[src/rtl/des_block_streamer.sv]
// rtl/des_block_streamer.sv - streams 64-bit blocks from a byte-wide memory to a DES core and writes results back in place
module des_block_streamer #(
  parameter int ADDR_W    = 6,
  parameter int DATA_W    = 8,
  parameter int BLK_BYTES = 8
) (
  input  logic                        clk,
  input  logic                        rst_n,
  input  logic                        start,
  input  logic [ADDR_W-1:0]           base_addr,
  input  logic [3:0]                  num_blocks,
  output logic                        mem_en,
  output logic                        mem_wr0,
  output logic [ADDR_W-1:0]           mem_add0,
  input  logic [DATA_W-1:0]           mem_rdata0,
  output logic                        mem_wr1,
  output logic [ADDR_W-1:0]           mem_add1,
  output logic [DATA_W-1:0]           mem_wdata1,
  output logic [BLK_BYTES*DATA_W-1:0] blk_out,
  output logic                        blk_out_valid,
  input  logic                        blk_out_ready,
  input  logic [BLK_BYTES*DATA_W-1:0] blk_in,
  input  logic                        blk_in_valid,
  output logic                        blk_in_ready,
  output logic                        busy,
  output logic                        done
);

  localparam int BLK_W = BLK_BYTES * DATA_W;

  typedef enum logic [2:0] {
    IDLE, FETCH, PRESENT, WAIT_RES, WRITE, DONE
  } state_t;

  state_t            state, nxt;
  logic [3:0]        cnt;
  logic [3:0]        remaining;
  logic [ADDR_W-1:0] blk_addr;
  logic [BLK_W-1:0]  asm_reg;
  logic [BLK_W-1:0]  res_reg;

  always_ff @(posedge clk or negedge rst_n) begin
    if (!rst_n) state <= IDLE;
    else        state <= nxt;
  end

  always_comb begin
    nxt = state;
    case (state)
      IDLE:     if (start) nxt = (num_blocks == 4'd0) ? DONE : FETCH;
      FETCH:    if (cnt == 4'(BLK_BYTES)) nxt = PRESENT;
      PRESENT:  if (blk_out_ready) nxt = WAIT_RES;
      WAIT_RES: if (blk_in_valid) nxt = WRITE;
      WRITE:    if (cnt == 4'(BLK_BYTES - 1)) nxt = (remaining == 4'd1) ? DONE : FETCH;
      DONE:     nxt = IDLE;
      default:  nxt = IDLE;
    endcase
  end

  // Read data lags its address by one cycle, so FETCH runs one cycle past the last address.
  always_ff @(posedge clk or negedge rst_n) begin
    if (!rst_n) begin
      cnt        <= '0;
      remaining  <= '0;
      blk_addr   <= '0;
      asm_reg    <= '0;
      res_reg    <= '0;
      mem_add1   <= '0;
      mem_wdata1 <= '0;
    end else begin
      case (state)
        IDLE: if (start) begin
          blk_addr  <= base_addr;
          remaining <= num_blocks;
          cnt       <= '0;
        end
        FETCH: begin
          if (cnt != 4'd0) asm_reg <= {asm_reg[BLK_W-DATA_W-1:0], mem_rdata0};
          cnt <= (cnt == 4'(BLK_BYTES)) ? 4'd0 : cnt + 4'd1;
        end
        WAIT_RES: if (blk_in_valid) begin
          res_reg    <= {blk_in[BLK_W-DATA_W-1:0], {DATA_W{1'b0}}};
          mem_add1   <= blk_addr;
          mem_wdata1 <= blk_in[BLK_W-1 -: DATA_W];
          cnt        <= '0;
        end
        WRITE: begin
          if (cnt == 4'(BLK_BYTES - 1)) begin
            cnt       <= '0;
            blk_addr  <= blk_addr + ADDR_W'(BLK_BYTES);
            remaining <= remaining - 4'd1;
          end else begin
            cnt        <= cnt + 4'd1;
            mem_add1   <= mem_add1 + ADDR_W'(1);
            mem_wdata1 <= res_reg[BLK_W-1 -: DATA_W];
            res_reg    <= {res_reg[BLK_W-DATA_W-1:0], {DATA_W{1'b0}}};
          end
        end
        default: ;
      endcase
    end
  end

  assign mem_add0      = blk_addr + ADDR_W'(cnt);
  assign mem_wr0       = 1'b1;
  assign mem_en        = (state == FETCH) || (state == PRESENT) ||
                         (state == WAIT_RES) || (state == WRITE);
  assign mem_wr1       = (state != WRITE);
  assign blk_out       = asm_reg;
  assign blk_out_valid = (state == PRESENT);
  assign blk_in_ready  = (state == WAIT_RES);
  assign busy          = (state != IDLE);
  assign done          = (state == DONE);

endmodule

[config.mk]
export PLATFORM = asap7
export DESIGN_NAME = des_block_streamer
export DESIGN_NICKNAME = d
export VERILOG_FILES = /design/src/rtl/des_block_streamer.sv
export SDC_FILE = /design/constraint.sdc
export NUM_CORES = 1
export LEC_CHECK = 0
export ABC_CLOCK_PERIOD_IN_PS = 622
export BUFFER_PORTS_ARGS = -buffer_cell BUFx2_ASAP7_75t_R
export CAP_MARGIN = 30
export CORE_ASPECT_RATIO = 0.8
export CORE_MARGIN = 1.2
export CORE_UTILIZATION = 40
export CORNER = TC
export DETAILED_ROUTE_END_ITERATION = 6
export GPL_TIMING_DRIVEN = 0
export PLACE_DENSITY = 0.71
export SLEW_MARGIN = 20
export SYNTH_ARGS = -nofsm -noshare
export SYNTH_HDL_FRONTEND = slang
export SYNTH_SLANG_ARGS = --single-unit
[constraint.sdc]
# times in ps, capacitances in fF
create_clock -name clk -period 622 [get_ports clk]
set_clock_uncertainty 20 [all_clocks]
set_input_delay 0 -clock clk [delete_from_list [all_inputs] [get_ports clk]]
set_output_delay 0 -clock clk [all_outputs]
set_load 10 [all_outputs]
==> flow_summary.ini, run 1 <==
[hold_path]
worstHoldPathType = in -> async

[layout]
final_common_cell = BUFx2
nNetsFinal = 1576
final_cell_mix = BUFx2 (592), TIEHIx1 (152), DFFASRHQNx1 (151), NAND2x1 (120), INVx1 (105)
largest_reg_flops = 64
final_core_utilization_pct = 62.2
diodes = 0
layout-drive-gt1-share_pct = 54.1
fin_area_um2 = 169
synthToLayoutAreaGrowth_pct = 51.1

[grt]
grt_first_pass_wirelength_um = 4410
use_m4_pct = 3.21
grt_overflow_total = 0
grt_pass1_vias = 8714
gr-usage-all-layers_pct = 9.38
busiest_layer = M2
grtUsagem2_pct = 22.5
use_m3_pct = 17.6
grt_max_degree = 60

[logic_synthesis]
yosysTopAreaCellShare_pct = 51.2
synth-warning-count = 1
ys_ff_latch = 151
ys_types = 37
synth.cell_area_um2 = 112
syn_area_per_cell_um2 = 0.149
ys_seq_area_share_pct = 51.2
synth_area_leader_cell = DFFASRHQNx1
synth_area_leaders = DFFASRHQNx1 (51%), NAND2x1 (9.4%), AOI21x1 (6.3%), OA21x2 (6.0%), OA211x2 (5.9%)
synth_cells = 752
synthArstFlopShare_pct = 100
synthFlopType = DFFASRHQNx1

[placement]
routabilityCongestion = 0.539
post-dp-hpwl_um = 1960
placed_area_um2 = 135
io_buffers = 176

[setup_path]
cp.arrival_ps = 397
path_max_fanout = 4
critPathKind = reg -> out
crit_required_ps = 602
endpoint_kind = output pin
cp-start-kind = flop

[timing]
worst_slew_pin_slew_ps = 195
slew_violations = 0
final.setup.tns_ps = 0
fin_crit_ps = 417
timing.fmax_mhz = 2400
finalCritPeriodShare_pct = 67.0
setup_viol = 0
holdWs_ps = -2.00
max_slew_margin_pct = 39.0
rsz0062_at_grt = false
finalHoldViolCount = 2

[run_status]
status = finished, violations left
failed_checks = hold timing

[floorplanning]
core-area_um2 = 272
die_y_um = 17.4
num_rows = 54
die_area_um2 = 366
dieWidth_um = 21.1
initial_core_util_pct = 41.1
ioPinCount = 178

[clocking]
cts_sinks = 151
cts_tree = done
cts_made_buffers = 17
root_buffer = BUFx4
clk_latency_ps = 86
htreeDepth = 4
hold_buffers = 245
clk_pin_slew_ps = 19
clockBufferDepth = 2
cts-resized-gates = 0
cts_setup_buffers = 0

[power_and_ir_drop]
p_clk_share_pct = 12.8
peakVddDrop_mv = 3.46
p_leak_nw = 131
intPower_mw = 1.13
fin_total_pwr_mw = 2.10
combPwrFrac_pct = 58.9
seq_power_share_pct = 28.3
swShare_pct = 46.2
power_density_nw_per_um2 = 12400
p_sw_uw = 969

[drt]
via_per_inst = 6.16
first_pass_iters = 4
route.detailed.drc = 0
postRouteAntennaNets = 0
post_drt_wl_per_cell_um = 1.81
num_vias = 9910
drt_wl_total_um = 2910
drtIter0Drc = 248

[run]
drv_cap = 0
-- cell families after synthesis --
kind of cell / Yosys count / synth area share, %
AND/OR/NAND/NOR: 187 / 14.9
buffers and inverters: 162 / 8.35
other: 1 / 0.0391
XOR/XNOR: 8 / 1.15
AO/OA/AOI/OAI: 238 / 23.7
flip-flops: 151 / 51.2
adder cells (fa/ha/maj): 5 / 0.652
-- power groups by stage --
stage	clock, mW	sequential (mW)	combinational, mW
4_1_cts	0.270	0.592	1.18
6_report	0.269	0.593	1.24
2_1_floorplan	0	0.585	0.897
3_3_place_gp	0	0.599	1.07
5_1_grt	0.281	0.601	1.29
3_5_place_dp	0	0.599	1.08
-- per-layer routing --
layer / wire length, um / vias up
M7: 0 / -
M6: 0 / 0
M5: 112 / 0
M4: 329 / 122
M3: 1420 / 698
M2: 1050 / 5290
M1: - / 3800
-- area by class of cell --
cell class,count,area [um2]
Buffer,55,4.62
Inverter,107,4.71
Tie cell,152,6.65
Tap cell,108,3.15
Clock inverter,13,1.59
Multi-Input combinational cell,438,45.1
Sequential cell,151,57.2
Timing Repair Buffer,566,42.0
Clock buffer,19,3.78
Fill cell,1388,103
-- Yosys cell counts, types with 4 or more instances --
| library cell | instances |
|---|---|
| AND2x2 | 12 |
| AND3x1 | 18 |
| AO21x1 | 22 |
| AO22x1 | 4 |
| AO32x1 | 9 |
| AOI21x1 | 60 |
| BUFx2 | 29 |
| BUFx3 | 21 |
| DFFASRHQNx1 | 151 |
| INVx1 | 105 |
| MAJx2 | 4 |
| NAND2x1 | 120 |
| NOR2x1 | 8 |
| OA211x2 | 57 |
| OA21x2 | 66 |
| OAI21x1 | 12 |
| OR2x2 | 6 |
| OR3x1 | 14 |
| XNOR2x2 | 6 |
-- critical path, cell delays in order, from the launching register on --
cell         delay (ps)
DFFASRHQNx1          82
OR2x2                35
INVx1                13
FAx1                 26
MAJx2                36
MAJx2                31
NOR2x1               12
XNOR2x2              36
BUFx2                36
-- metrics by stage --
step	worst slack (ps)	cells	hold slack, ps
after global placement	293	1187	4.55
final	205	1609	-2.00
after global routing	192	1609	0.501
after floorplan	328	903	-41.2
after detailed placement	291	1189	-7.28
after CTS	205	1466	-62.9
-- path summary, 6_finish.rpt --
path,startpoint,endpoint,slack [ps],cells after the start
worst min-delay path,rst_n,blk_out[2]$_DFFE_PN0P_,-2,6
min in group clk,base_addr[5],blk_addr[5]$_DFFE_PN0P_,3,8
worst min register to register,res_reg[37]$_DFFE_PN0P_,res_reg[37]$_DFFE_PN0P_,36,1
max in group asynchronous,rst_n,res_reg[45]$_DFFE_PN0P_,431,7
worst max-delay path,blk_addr[0]$_DFFE_PN0P_,mem_add0[5],205,8
worst max register to register,state[1]$_DFFE_PN0P_,mem_wdata1[2]$_DFFE_PN0P_,233,11
(Power assumes the default switching activity.)
==> inputs of run 2 (changes only) <==
Settings changed: ABC_CLOCK_PERIOD_IN_PS 622 to 390.
Clock period 622 ps to 390 ps, I/O delays scaled along.
==> run 2 against run 1 <==
Effect of this change: count of clock-buffer cells in the layout unchanged; register-to-register slack worse by 220 ps; largest cell class unchanged; highest routed layer unchanged; clock power grew 59%; combinational power is 60% higher; core utilization rose by 0.23 points; via count increased by 0.44%; power increased by 60%; critical path depth did not move; largest power group unchanged; routed wire length rose by 0.62%; cell count rose by 0.31%; sequential cell count did not move; first-iteration DRC count grew 0.81%; the flow still finishes with violations (hold timing).
==> flow_summary.ini, run 2 (synthesized netlist as in run 1, its figures left out) <==
[run_status]
status = finished, violations left
failed_checks = hold timing

[power_and_ir_drop]
peakVddDrop_mv = 5.52
swShare_pct = 46.1
seq_power_share_pct = 28.0
p_leak_nw = 132
intPower_mw = 1.81
p_clk_share_pct = 12.7
combPwrFrac_pct = 59.2
fin_total_pwr_mw = 3.37
p_sw_mw = 1.55
power_density_nw_per_um2 = 19900

[timing]
finalHoldViolCount = 1
timing.fmax_mhz = 2640
max_slew_margin_pct = 39.4
slew_violations = 0
setup_viol = 0
worst_slew_pin_slew_ps = 194
finalCritPeriodShare_pct = 97.3
holdWs_ps = -1.65
rsz0062_at_grt = true
final.setup.tns_ps = 0
layout_setup_ws_ps = 10.5
fin_crit_ps = 379

[placement]
io_buffers = 176
post-dp-hpwl_um = 1960
dp_slack_ps = 59.4
routabilityCongestion = 0.539

[layout]
seq_area_um2 = 57.2
synthToLayoutAreaGrowth_pct = 51.7
layout-drive-gt1-share_pct = 54.4
nNetsFinal = 1581
final_common_cell = BUFx2
fill_cells = 1380
final_cell_mix = BUFx2 (590), TIEHIx1 (152), DFFASRHQNx1 (151), NAND2x1 (120), INVx1 (103)
multi_input_area_um2 = 45.1
diodes = 0
largest_reg_flops = 64
final_core_utilization_pct = 62.4

[setup_path]
slowest_delay_ps = 68
crit_top_cell = MAJx2
cp-start-kind = flop
cp_slowest_cell = DFFASRHQNx1
r2r_slack_ps = 17
path_buf_inv = 2
crit_chain = OR2x2, INVx2, FAx1, MAJx2, MAJx2, NOR2x1, XNOR2x2, BUFx6f
crit_required_ps = 370
path_max_fanout = 2
critPathKind = reg -> out
cp.arrival_ps = 359
cp_top_family = adder cells
endpoint_kind = output pin

[floorplanning]
die_y_um = 17.4
initial_core_util_pct = 41.1
num_rows = 54
ioPinCount = 178
dieWidth_um = 21.1
core-area_um2 = 272
die_area_um2 = 366

[clocking]
clk_pin_slew_ps = 17
htreeDepth = 4
clockBufferDepth = 2
cts_made_buffers = 17
root_buffer = BUFx4
cts_tree = done
cts_sinks = 151
clk_latency_ps = 86

[grt]
grt_pass1_vias = 8732
grt_max_degree = 60
grt_first_pass_wirelength_um = 4420
gr-usage-all-layers_pct = 9.42
grt_overflow_total = 0

[drt]
route.detailed.drc = 0
first_pass_iters = 6
highest_layer = M5
via_per_inst = 6.17
drt_wl_total_um = 2930
post_drt_wl_per_cell_um = 1.82
route.m4.wl_um = 323
wl_m3_um = 1430
drtIter0Drc = 250
m2Wirelength_um = 1070
postRouteAntennaNets = 0
num_vias = 9954

[hold_path]
worstHoldPathType = in -> async

[run]
drv_cap = 0
## run 2: layer usage
| layer | GRT usage (%) | up-vias |
|---|---|---|
| M1 | - | 3810 |
| M2 | 22.7 | 5339 |
| M3 | 17.6 | 681 |
| M4 | 3.26 | 124 |
| M5 | 2.97 | 0 |
| M6 | 0 | 0 |
| M7 | 0 | - |
## run 2: stage by stage
stage | instance area, um2 | instances | hold WS (ps)
floorplan | 118 | 903 | -41.2
global placement | 134 | 1187 | 4.55
detailed placement | 135 | 1189 | -7.28
CTS | 159 | 1474 | -62.9
global route | 170 | 1614 | 0.493
finish | 170 | 1614 | -1.65
## run 2: path summary, 6_finish.rpt
check,to,cells past startpoint,from
setup / recovery,mem_add0[5],8,cnt[0]$_DFFE_PN0P_
hold / removal,blk_out[2]$_DFFE_PN0P_,6,rst_n
setup reg to reg,mem_wdata1[0]$_DFFE_PN0P_,11,state[1]$_DFFE_PN0P_
hold reg to reg,res_reg[37]$_DFFE_PN0P_,1,res_reg[37]$_DFFE_PN0P_
max in group asynchronous,res_reg[45]$_DFFE_PN0P_,7,rst_n
min in group clk,blk_addr[5]$_DFFE_PN0P_,8,base_addr[5]
## run 2: what timing repair did
| action | in CTS | in global routing |
|---|---|---|
| setup buffers | 4 | 2 |
| hold buffers | 249 | 139 |
| setup endpoints to repair | 3 | 3 |
| pin swaps | 3 | 4 |
| resized for setup | 6 | 4 |
| hold endpoints to repair | 241 | 49 |
## run 2: area by class of cell
type                       count  area share [%]
clock inverter                13           0.937
buffer                        54            2.69
sequential                   151            33.8
multi-input combinational    438            26.6
tap                          108            1.86
clock buffer                  19            2.23
tie                          152            3.92
inverter                     107            2.81
timing repair buffer         572            25.2
## run 2: tightest hold or removal path, cell delays in order
cell   delay, ps
BUFx2         13
BUFx2         16
BUFx2         16
BUFx5         18
BUFx2         16
BUFx2         69
## run 2: power groups by stage
stage	clock [mW]	sequential, mW	combinational (mW)
6_report	0.429	0.944	1.99
3_3_place_gp	0	0.955	1.71
5_1_grt	0.448	0.957	2.07
4_1_cts	0.431	0.943	1.90
2_1_floorplan	0	0.933	1.43
3_5_place_dp	0	0.956	1.72
==> inputs of run 3 (changes only) <==
Settings changed: CORE_MARGIN 1.2 to 1.5.
==> run 3 against run 2 <==
Effect of this change: the flow now finishes without violations; cell count is 0.12% higher; hold slack gained 4.9 ps; sequential share of layout area shrank 0.055 points; combinational power about the same; register-to-register slack lost 5 ps; critical endpoint unchanged; largest cell class unchanged.
==> flow_summary.ini, run 3 (synthesized netlist as in run 1, its figures left out) <==
[floorplanning]
num_rows = 54
dieWidth_um = 21.7
ioPinCount = 178
initial_core_util_pct = 41.1
core-area_um2 = 272
die_y_um = 18.0
die_area_um2 = 389

[timing]
layout_setup_ws_ps = 7.16
slew_violations = 0
rsz0062_at_grt = true
fin_crit_ps = 383
max_slew_margin_pct = 36.6
setup_viol = 0
final.setup.tns_ps = 0
worst_slew_pin_slew_ps = 203
finalCritPeriodShare_pct = 98.2
finalHoldViolCount = 0
holdWs_ps = 3.22
timing.fmax_mhz = 2610

[hold_path]
worstHoldPathType = in -> reg
min_from = blk_in[62]

[layout]
synthToLayoutAreaGrowth_pct = 51.9
seq_area_um2 = 57.2
fill_cells = 1347
diodes = 0
largest_reg_flops = 64
nNetsFinal = 1583
final_cells = 1616
layout-drive-gt1-share_pct = 54.4
final_cell_mix = BUFx2 (592), TIEHIx1 (152), DFFASRHQNx1 (151), NAND2x1 (120), INVx1 (103)
multi_input_area_um2 = 45.1
final_common_cell = BUFx2

[drt]
wl_m3_um = 1460
drt_wl_total_um = 3000
num_vias = 10052
m2Wirelength_um = 1100
drtIter0Drc = 274
route.m4.wl_um = 306
postRouteAntennaNets = 0
first_pass_iters = 4
via_per_inst = 6.22
post_drt_wl_per_cell_um = 1.86
route.detailed.drc = 0

[placement]
routabilityCongestion = 0.556
io_buffers = 176
post-dp-hpwl_um = 2020
dp_slack_ps = 60.6
dpl.cell_count = 1189

[clocking]
clockBufferDepth = 2
htreeDepth = 4
root_buffer = BUFx4
cts_tree = done
cts_sinks = 151
clk_pin_slew_ps = 17
clk_latency_ps = 85
cts_made_buffers = 17

[setup_path]
r2r_start = state[1]$_DFFE_PN0P_
crit_start = cnt[0]$_DFFE_PN0P_
critPathKind = reg -> out
path_max_fanout = 2
crit_required_ps = 370
endpoint_kind = output pin
r2r_slack_ps = 12
cp.arrival_ps = 363
cp-start-kind = flop

[grt]
grt_pass1_vias = 8882
grt_first_pass_wirelength_um = 4490
gr-usage-all-layers_pct = 8.86
grt_overflow_total = 0
grt_max_degree = 59

[run_status]
status = finished, final reports clean

[power_and_ir_drop]
fin_total_pwr_mw = 3.37
peakVddDrop_mv = 5.38
p_leak_nw = 133
power_density_nw_per_um2 = 19800

[run]
drv_cap = 0
run 3: changes by cell type in the layout (fill, tap and decap cells not counted), sizes merged:
cell	previous run	this run
BUF	645	648
CKINVDC	1	2
INV	119	117
run 3: area by class of cell:
type | instances | area share (%)
multi-input combinational | 438 | 26.6
sequential | 151 | 33.7
buffer | 54 | 2.72
clock buffer | 20 | 2.33
tie | 152 | 3.92
tap | 108 | 1.85
timing repair buffer | 574 | 25.2
clock inverter | 12 | 0.884
inverter | 107 | 2.80
run 3: per-stage QoR:
stage	util, %	instance area, um2
floorplan	-	118
global placement	49.5	134
detailed placement	49.8	135
CTS	58.6	159
global route	62.5	170
finish	62.5	170
run 3: final timing paths:
check,endpoint,cells past startpoint
max,mem_add0[5],8
min,mem_wdata1[6]$_DFFE_PN0P_,8
max reg2reg,mem_wdata1[2]$_DFFE_PN0P_,11
min reg2reg,res_reg[43]$_DFFE_PN0P_,1
max in group asynchronous,res_reg[24]$_DFFE_PN0P_,7
min in group asynchronous,blk_out[6]$_DFFE_PN0P_,6
run 3: layer usage:
metal / vias to the layer above / part of all wire (%) / GRT usage [%]
M1: 3814 / - / -
M6: 0 / 0 / 0
M5: 2 / 4.2 / 2.75
M4: 138 / 10 / 3.34
M3: 649 / 49 / 17.1
M2: 5449 / 37 / 20.4
M7: - / 0 / 0
run 3: where the power goes:
| group | internal (mW) | total (mW) | switching (mW) |
|---|---|---|---|
| Sequential | 0.791 | 0.945 | 0.154 |
| Combinational | 0.808 | 2.00 | 1.19 |
| Clock | 0.225 | 0.419 | 0.194 |
run 3: critical path, stage by stage (launching register included):
cell and delay [ps]:
DFFASRHQNx1 67, OR2x2 32, INVx2 10, FAx1 24, MAJx2 39, MAJx2 31
NOR2x1 13, XNOR2x2 38, BUFx6f 23
run 3: repair_timing:
item / CTS / global route
setup endpoints to repair: 3 / 4
pin swaps: 1 / 4
resized for setup: 5 / 5
hold buffers: 248 / 142
setup buffers: 3 / 3
hold endpoints to repair: 240 / 50
